--- config.mk ---
export PLATFORM = ihp-sg13g2
export DESIGN_NAME = pwm_multi_gen_flat
export DESIGN_NICKNAME = d
export VERILOG_FILES = /design/src/rtl/pwm_multi_gen_if.sv /design/src/rtl/pwm_multi_gen.sv /design/src/flat_wrapper.sv
export SDC_FILE = /design/constraint.sdc
export NUM_CORES = 1
export LEC_CHECK = 0
export CAP_MARGIN = 10
export CORE_UTILIZATION = 25
export CTS_CLUSTER_SIZE = 4
export DETAILED_ROUTE_END_ITERATION = 10
export DONT_BUFFER_PORTS = 1
export GPL_TIMING_DRIVEN = 0
export PLACE_DENSITY = 0.5
export SLEW_MARGIN = 0
export SYNTH_ARGS = -nofsm -noshare
export SYNTH_HDL_FRONTEND = slang
export SYNTH_SLANG_ARGS = --single-unit
--- constraint.sdc ---
create_clock -name clk -period 2 [get_ports clk]
set_input_delay 0.3 -clock clk [delete_from_list [all_inputs] [get_ports clk]]
set_output_delay 0.3 -clock clk [all_outputs]
set_load 0.02 [all_outputs]
--- src/rtl/pwm_multi_gen_if.sv ---
// Register-file side of the PWM engine: generator/pin configuration in, pin levels and period ticks out.
// With PWM_CENTER_ALIGN_EN defined, a per-generator gen_mode select is added.
interface pwm_multi_gen_if #(
    parameter int NUM_GEN    = 2,
    parameter int CH_PER_GEN = 2,
    parameter int NUM_OUT    = 8,
    parameter int CNT_W      = 8
);
    localparam int NCH   = NUM_GEN * CH_PER_GEN;
    localparam int SEL_W = (NCH > 1) ? $clog2(NCH) : 1;

    // Plain level-held configuration: no valid/ready; the engine samples every input every cycle.
    logic [NUM_GEN-1:0]         gen_en;
    logic [4*NUM_GEN-1:0]       gen_div;
    logic [CNT_W*NUM_GEN-1:0]   gen_top;
    logic [CNT_W*NCH-1:0]       duty;
    logic [NUM_OUT-1:0]         out_en;
    logic [NUM_OUT-1:0]         out_pwm_en;
    logic [SEL_W*NUM_OUT-1:0]   out_sel;
    logic [NUM_OUT-1:0]         out_inv;
`ifdef PWM_CENTER_ALIGN_EN
    logic [NUM_GEN-1:0]         gen_mode;
`endif
    logic [NUM_OUT-1:0]         out;
    logic [NUM_GEN-1:0]         period_tick;

    modport master (
`ifdef PWM_CENTER_ALIGN_EN
        output gen_mode,
`endif
        output gen_en, gen_div, gen_top, duty, out_en, out_pwm_en, out_sel, out_inv,
        input  out, period_tick
    );

    modport slave (
`ifdef PWM_CENTER_ALIGN_EN
        input  gen_mode,
`endif
        input  gen_en, gen_div, gen_top, duty, out_en, out_pwm_en, out_sel, out_inv,
        output out, period_tick
    );
endinterface

--- src/rtl/pwm_multi_gen.sv ---
// Multi-generator PWM engine: prescaled period counters, double-buffered duty, registered pin crossbar.
// Define PWM_CENTER_ALIGN_EN to add per-generator center-aligned (up/down) counting via gen_mode.
module pwm_multi_gen #(
    parameter int NUM_GEN    = 2,
    parameter int CH_PER_GEN = 2,
    parameter int NUM_OUT    = 8,
    parameter int CNT_W      = 8
) (
    input  logic             clk,
    input  logic             rst_n,
    pwm_multi_gen_if.slave   bus
);
    localparam int NCH   = NUM_GEN * CH_PER_GEN;
    localparam int SEL_W = (NCH > 1) ? $clog2(NCH) : 1;

    logic [15:0]        presc_q   [NUM_GEN];
    logic [15:0]        presc_d   [NUM_GEN];
    logic [CNT_W-1:0]   cnt_q     [NUM_GEN];
    logic [CNT_W-1:0]   cnt_d     [NUM_GEN];
    logic [CNT_W-1:0]   top_sh_q  [NUM_GEN];
    logic [CNT_W-1:0]   top_sh_d  [NUM_GEN];
    logic [CNT_W-1:0]   duty_sh_q [NCH];
    logic [CNT_W-1:0]   duty_sh_d [NCH];
    logic [NUM_GEN-1:0] tick_q, tick_d;
    logic [NUM_OUT-1:0] out_q, out_d;
`ifdef PWM_CENTER_ALIGN_EN
    logic [NUM_GEN-1:0] dir_q, dir_d;   // 0 = counting up
`endif

    logic [15:0]        term      [NUM_GEN];
    logic [CNT_W-1:0]   top_in    [NUM_GEN];
    logic [NUM_GEN-1:0] presc_hit;
    logic [NUM_GEN-1:0] wrap;
    logic [NCH-1:0]     pwm;
    logic [SEL_W-1:0]   pin_sel   [NUM_OUT];
    logic [NUM_OUT-1:0] pin_src;
    logic [NUM_OUT-1:0] pin_lvl;

    // >= rather than == so a shrinking div does not wait for a 16-bit rollover.
    always_comb begin
        for (int g = 0; g < NUM_GEN; g++) begin
            top_in[g]    = bus.gen_top[CNT_W*g +: CNT_W];
            term[g]      = (16'd1 << bus.gen_div[4*g +: 4]) - 16'd1;
            presc_hit[g] = (presc_q[g] >= term[g]);
        end
    end

    always_comb begin
        presc_d   = presc_q;
        cnt_d     = cnt_q;
        top_sh_d  = top_sh_q;
        duty_sh_d = duty_sh_q;
        wrap      = '0;
`ifdef PWM_CENTER_ALIGN_EN
        dir_d     = dir_q;
`endif
        for (int g = 0; g < NUM_GEN; g++) begin
            if (!bus.gen_en[g]) begin
                presc_d[g] = '0;
                cnt_d[g]   = '0;
`ifdef PWM_CENTER_ALIGN_EN
                dir_d[g]   = 1'b0;
`endif
            end else if (presc_hit[g]) begin
                presc_d[g] = '0;
`ifdef PWM_CENTER_ALIGN_EN
                if (bus.gen_mode[g]) begin
                    // Period boundary is the bottom turnaround; the next top comes from the fresh shadow.
                    if (!dir_q[g] && cnt_q[g] == '0) begin
                        wrap[g]  = 1'b1;
                        cnt_d[g] = (top_in[g] == '0) ? '0 : CNT_W'(1);
                    end else if (!dir_q[g] && cnt_q[g] < top_sh_q[g]) begin
                        cnt_d[g] = cnt_q[g] + CNT_W'(1);
                    end else begin
                        cnt_d[g] = cnt_q[g] - CNT_W'(1);
                        dir_d[g] = (cnt_q[g] > CNT_W'(1));
                    end
                end else begin
                    dir_d[g] = 1'b0;
                    if (cnt_q[g] == top_sh_q[g]) begin
                        wrap[g]  = 1'b1;
                        cnt_d[g] = '0;
                    end else begin
                        cnt_d[g] = cnt_q[g] + CNT_W'(1);
                    end
                end
`else
                if (cnt_q[g] == top_sh_q[g]) begin
                    wrap[g]  = 1'b1;
                    cnt_d[g] = '0;
                end else begin
                    cnt_d[g] = cnt_q[g] + CNT_W'(1);
                end
`endif
            end else begin
                presc_d[g] = presc_q[g] + 16'd1;
            end

            if (!bus.gen_en[g] || wrap[g]) begin
                top_sh_d[g] = top_in[g];
                for (int c = 0; c < CH_PER_GEN; c++) begin
                    duty_sh_d[g*CH_PER_GEN+c] = bus.duty[CNT_W*(g*CH_PER_GEN+c) +: CNT_W];
                end
            end
        end
        tick_d = wrap;
    end

    always_comb begin
        for (int k = 0; k < NCH; k++) begin
            pwm[k] = bus.gen_en[k/CH_PER_GEN] & (cnt_q[k/CH_PER_GEN] < duty_sh_q[k]);
        end
    end

    // Unmatched select codes fall through to a constant 0 source.
    always_comb begin
        for (int o = 0; o < NUM_OUT; o++) begin
            pin_sel[o] = bus.out_sel[SEL_W*o +: SEL_W];
            pin_src[o] = 1'b0;
            for (int k = 0; k < NCH; k++) begin
                if (pin_sel[o] == SEL_W'(k)) pin_src[o] = pwm[k];
            end
            pin_lvl[o] = bus.out_pwm_en[o] ? pin_src[o] : 1'b1;
            out_d[o]   = bus.out_en[o] & (pin_lvl[o] ^ bus.out_inv[o]);
        end
    end

    always_ff @(posedge clk or negedge rst_n) begin
        if (!rst_n) begin
            for (int g = 0; g < NUM_GEN; g++) begin
                presc_q[g]  <= '0;
                cnt_q[g]    <= '0;
                top_sh_q[g] <= '0;
            end
            for (int k = 0; k < NCH; k++) duty_sh_q[k] <= '0;
            tick_q <= '0;
            out_q  <= '0;
`ifdef PWM_CENTER_ALIGN_EN
            dir_q  <= '0;
`endif
        end else begin
            presc_q   <= presc_d;
            cnt_q     <= cnt_d;
            top_sh_q  <= top_sh_d;
            duty_sh_q <= duty_sh_d;
            tick_q    <= tick_d;
            out_q     <= out_d;
`ifdef PWM_CENTER_ALIGN_EN
            dir_q     <= dir_d;
`endif
        end
    end

    assign bus.out         = out_q;
    assign bus.period_tick = tick_q;
endmodule

--- src/flat_wrapper.sv ---
// flat-port wrapper written by rule: the top's interface ports become plain ports
module pwm_multi_gen_flat 
#(
    parameter int NUM_GEN    = 2,
    parameter int CH_PER_GEN = 2,
    parameter int NUM_OUT    = 8,
    parameter int CNT_W      = 8
)
  (clk, rst_n, bus_gen_en, bus_gen_div, bus_gen_top, bus_duty, bus_out_en, bus_out_pwm_en, bus_out_sel, bus_out_inv, bus_out, bus_period_tick);
  pwm_multi_gen_if #(.NUM_GEN(NUM_GEN), .CH_PER_GEN(CH_PER_GEN), .NUM_OUT(NUM_OUT), .CNT_W(CNT_W)) bus_i ();
  input  logic clk;
  input  logic rst_n;
  input wire logic [$bits(bus_i.gen_en)-1:0] bus_gen_en;
  input wire logic [$bits(bus_i.gen_div)-1:0] bus_gen_div;
  input wire logic [$bits(bus_i.gen_top)-1:0] bus_gen_top;
  input wire logic [$bits(bus_i.duty)-1:0] bus_duty;
  input wire logic [$bits(bus_i.out_en)-1:0] bus_out_en;
  input wire logic [$bits(bus_i.out_pwm_en)-1:0] bus_out_pwm_en;
  input wire logic [$bits(bus_i.out_sel)-1:0] bus_out_sel;
  input wire logic [$bits(bus_i.out_inv)-1:0] bus_out_inv;
  output wire logic [$bits(bus_i.out)-1:0] bus_out;
  output wire logic [$bits(bus_i.period_tick)-1:0] bus_period_tick;
  assign bus_i.gen_en = bus_gen_en;
  assign bus_i.gen_div = bus_gen_div;
  assign bus_i.gen_top = bus_gen_top;
  assign bus_i.duty = bus_duty;
  assign bus_i.out_en = bus_out_en;
  assign bus_i.out_pwm_en = bus_out_pwm_en;
  assign bus_i.out_sel = bus_out_sel;
  assign bus_i.out_inv = bus_out_inv;
  assign bus_out = bus_i.out;
  assign bus_period_tick = bus_i.period_tick;
  pwm_multi_gen #(.NUM_GEN(NUM_GEN), .CH_PER_GEN(CH_PER_GEN), .NUM_OUT(NUM_OUT), .CNT_W(CNT_W)) u_core (.clk(clk), .rst_n(rst_n), .bus(bus_i));
endmodule
After elaboration in Yosys (flattened, before gate mapping):

Index checks and enable logic that the tools add are counted.

* flip-flop bits (word level): 106
* output and inout bits: 10
* logic and storage cells: 142

* add/sub/neg operators: 6
* order comparisons: 6
* equal/unequal tests: 28
* shift operators: 2
* multiplexer cells: 56
* bitwise operators: 20
* reductions and logical operators: 12

Operator list (count)
* two-way mux 16 bit: 4
* two-way mux 8 bit: 6
* two-way mux 1 bit: 46
* adder 16 x 1 -> 16 bit, second input constant: 2
* == test 2 bit, second input constant: 16
* >= comparator 16 bit: 2
* less-than comparator 8 bit: 4
* << shifter 1 x 4 -> 16 bit, first input constant: 2
* subtractor 16 x 1 -> 16 bit, second input constant: 2
* adder 8 x 1 -> 8 bit, second input constant: 2
* == test 2 x 1 -> 1 bit, second input constant: 8
* == test 8 bit: 2
* logical NOT 2 bit: 8
* bitwise AND 1 bit: 12
* bitwise XOR 1 bit: 8
* inequality test 2 x 1 -> 1 bit, second input constant: 2
* logical NOT 1 bit: 2
* logical OR 1 bit: 2

Logic depth before layout (Yosys ltp):

* depth in word-level cells: 9
* mapped depth: 13

Worst setup path after synthesis:

No wires, ideal clock.

* path type: input to register
* from: input port bus_gen_div[1]
* to: register u_core.duty_sh_q[20] (netlist bit)
* setup time: 0.119 ns
* arrival: 1.420 ns
* slack: 0.461 ns
* cell stages on the path: 12
* path buffers: 4
* path through: buf_16 nor2_2 a21oi_2 or4_1 a221oi_1 o21ai_1 nand3_1 buf_4 nand2_2 buf_8 buf_16 mux2_1

* word-level cells in the longest chain between the ends: 6

RTL lines
* start: declaration: RTL line flat_wrapper.sv:14 `input wire logic [$bits(bus_i.gen_div)-1:0] bus_gen_div;`
* << shifter 1 x 4 -> 16 bit: RTL line pwm_multi_gen.sv:43 `term[g] = (16'd1 << bus.gen_div[4*g +: 4]) - 16'd1;`
* subtractor 16 x 1 -> 16 bit: RTL line pwm_multi_gen.sv:43
* >= comparator 16 bit: RTL line pwm_multi_gen.sv:44 `presc_hit[g] = (presc_q[g] >= term[g]);`
* two-way mux 1 bit: RTL line pwm_multi_gen.sv:64 `end else if (presc_hit[g]) begin`
* two-way mux 1 bit: RTL line pwm_multi_gen.sv:58 `if (!bus.gen_en[g]) begin`
* logical OR 1 bit: RTL line pwm_multi_gen.sv:99 `if (!bus.gen_en[g] || wrap[g]) begin`
* end signal: assignment: RTL line pwm_multi_gen.sv:145 `duty_sh_q <= duty_sh_d;`
* end: declaration: RTL line pwm_multi_gen.sv:22 `logic [CNT_W-1:0] duty_sh_q [NCH];`

No other way between the ends.
A chain may end at the register's enable or synchronous reset.

==> metrics <==
status=finished with violations; failing checks=fanout limit; total chip power=5.29 mW; Initial Util=25.4%; max-fanout violation count=1; max_cap viols=0; Synth Register Bits=104; FP Rows=56; worst skew pair latency=0.30 ns; cell count after placement=710; Finished Layout Cells=739; Least-Margin Pin Slew=0.442 ns; GRT Overall Usage=4.83%; WL/cell=30.4 um; Yosys Warn Count=1; FF-to-FF End=u_core.presc_q[22]$_DFF_PN0_; # Taps=0; final instance area=12500 um2; placed cell areas=11700 um2; routed vias/inst=6.40; largest net degree at the start of global routing=105; HPWL Detailed=17.1 mm; Area Overhead vs Synth=8.79%; area of the core=45300 um2; syn_area_per_cell=16.7 um2; critical path class=in -> reg; syn nets=787; GR Overflow Total=0; RSZ-0062 raised after global routing=no; H-tree levels=4; Fin Hold WS=0.107 ns; Post-route DRC=0; clk slew on worst S/H paths=0.03 ns; starting DRC count in detailed routing=203; ant diodes=0; Initial DRT Pass Iterations=4; post-synthesis cell area=11500 um2; hold_buf cts=0; clock tree from TritonCTS=done; Die ar.=62200 um2; R2R cell count=12; DIE HEIGHT=249 um; sequential-to-total area share from yosys stat=44.3%; HP Class=in -> async; Worst Setup End Kind=flop; r2r startpoint=u_core.presc_q[28]$_DFF_PN0_; Setup-failing EPs final=0; clock buffer count from CTS=17; Final ANT Viol Nets=0; number of global-route vias before repair=4835; Clock Skew=0.00434 ns; Clock Sinks=104; I/O pin count=110; Worst slew margin=82.4%; share of layout cells above drive strength 1=10.1%; final worst-path cycle share=91.3%; main flop type after synthesis=dfrbpq_1; Synth cell types=37; Port Buffers=0; root buf cell=buf_8; Final Util=27.6%; initial antenna violation count=0; min Tclk post-route=1.83 ns; Startpoint Class=input pin; Die Wd=249 um; Reg2Reg Setup Slack=0.19 ns; Final #Nets=833; GP Congestion=0.477; crit-path max FO=8; Crit path required time=2.18 ns; max-slew violation count=0; final wirelength=22.4 mm; via count=4728; Clock Path Buffers=2; worst vdd ir=6.58 mV; Final Hold Vio Count=0; global-route wire length before repair=33.8 mm; WP data arrival=2.01 ns; Pwr per Cell Area=423 nW/um2; leakage=2110 nW; fmax=547 MHz; Synth Instances=687
[power by group]
part | switching, mW | total [mW] | internal, mW
Sequential | 0.0779 | 3.05 | 2.97
Combinational | 0.162 | 0.390 | 0.228
Clock | 0.642 | 1.85 | 1.21
[Yosys cell counts (11+ instances only)]
master    number  share of area (%)
a21o_1        16                1.8
a21oi_1       27                2.1
a221oi_1      13                1.6
and2_1        23                1.8
buf_1         12               0.76
buf_2         21                1.7
buf_4         11                1.4
dfrbpq_1     104                 44
inv_1         36                1.7
mux2_1        62                9.8
nand2_1       30                1.9
nand2b_1      33                2.6
nand3_1       33                2.6
nand4_1       12                1.1
nor2_1        55                3.5
nor2b_1       36                2.8
o21ai_1       54                4.3
xnor2_1       27                3.4
xor2_1        18                2.3
[cell families (layout without fill, tap and decap cells)]
family / Yosys count / count (layout) / share of synthesized area, %
XOR/XNOR: 45 / 45 / 5.68
multiplexers: 66 / 66 / 11.1
flip-flops: 104 / 104 / 44.3
AND/OR/NAND/NOR: 264 / 264 / 20.4
buffers and inverters: 87 / 139 / 7.51
AO/OA/AOI/OAI: 121 / 121 / 10.9
[worst max path at each step]
stage	to	from	cells after the start	slack [ns]
after global routing	u_core.presc_q[22]$_DFF_PN0_	u_core.presc_q[28]$_DFF_PN0_	12	0.02
after CTS	u_core.top_sh_q[3]$_DFFE_PN0P_	u_core.cnt_q[6]$_DFFE_PN0P_	11	0.05
final	u_core.presc_q[22]$_DFF_PN0_	bus_gen_div[1]	14	0.17
after global placement	u_core.bus.out[6]$_DFF_PN0_	bus_gen_en[0]	9	0.25
after detailed placement	u_core.presc_q[29]$_DFF_PN0_	bus_gen_div[1]	14	-0.25
after floorplan	u_core.duty_sh_q[20]$_DFFE_PN0P_	bus_gen_div[1]	12	0.46
[worst max-delay path, cell delays in order]
cell,delay [ns]
buf_16,0.06
buf_1,0.15
nor2_2,0.12
a21oi_2,0.08
or4_1,0.22
a221oi_1,0.18
o21ai_1,0.10
nand3_1,0.07
buf_4,0.12
buf_4,0.10
buf_2,0.13
buf_2,0.11
buf_1,0.19
nor2_1,0.08
[timing repair]
action,in CTS,in global routing
setup buffers,0,4
setup endpoints to repair,0,48
resized for setup,0,7
[stage by stage]
step | setup slack, ns | TNS [ns]
final | 0.173 | 0
after global routing | 0.0174 | 0
after CTS | 0.0475 | 0
after detailed placement | -0.251 | -6.40
after global placement | 0.246 | 0
after floorplan | 0.461 | 0
[per-layer routing]
metal | GRT usage, % | wire (um) | vias to the layer above
Metal2 | 12.4 | 12800 | 2111
Metal4 | 0.0838 | 442 | 4
Metal3 | 7.37 | 9140 | 90
Metal5 | 0 | 16 | -
Metal1 | - | - | 2523
[flip-flops by register name, summed over array words and instances, names as in the netlist]
signal,cells
u_core.top_sh_q,16
u_core.cnt_q,16
u_core.bus.period_tick,2
u_core.duty_sh_q,32
u_core.presc_q,30
u_core.bus.out,8
[area by class of cell]
type	instances	area [um2]
fillers	3059	32800
plain buffers	51	668
clock buffers	17	749
flip-flops and latches	104	5090
repair buffers	27	207
clock inverters	8	43.5
inverters	36	196
multi-input cells	496	5550
[placed cells by master, fill, tap and decap left out, types with 3 or more instances in the layout]
cell | synthesis | routed
nand3b_1 | 8 | 8
nand2b_1 | 33 | 33
nor2b_1 | 36 | 36
o21ai_1 | 54 | 54
nand2_1 | 30 | 30
xor2_1 | 18 | 18
buf_1 | 12 | 33
mux2_1 | 62 | 62
nor2_1 | 55 | 55
xnor2_1 | 27 | 27
nor2_2 | 3 | 3
buf_16 | 3 | 19
dfrbpq_1 | 104 | 104
nor3_1 | 8 | 8
a21oi_1 | 27 | 27
a21o_1 | 16 | 16
inv_1 | 36 | 44
nand3_1 | 33 | 33
mux4_1 | 4 | 4
nor4_1 | 6 | 5
buf_2 | 21 | 27
or2_1 | 6 | 6
nand4_1 | 12 | 12
a221oi_1 | 13 | 13
buf_8 | 4 | 5
buf_4 | 11 | 11
and2_1 | 23 | 23
a22oi_1 | 8 | 8
(Power assumes the default switching activity.)
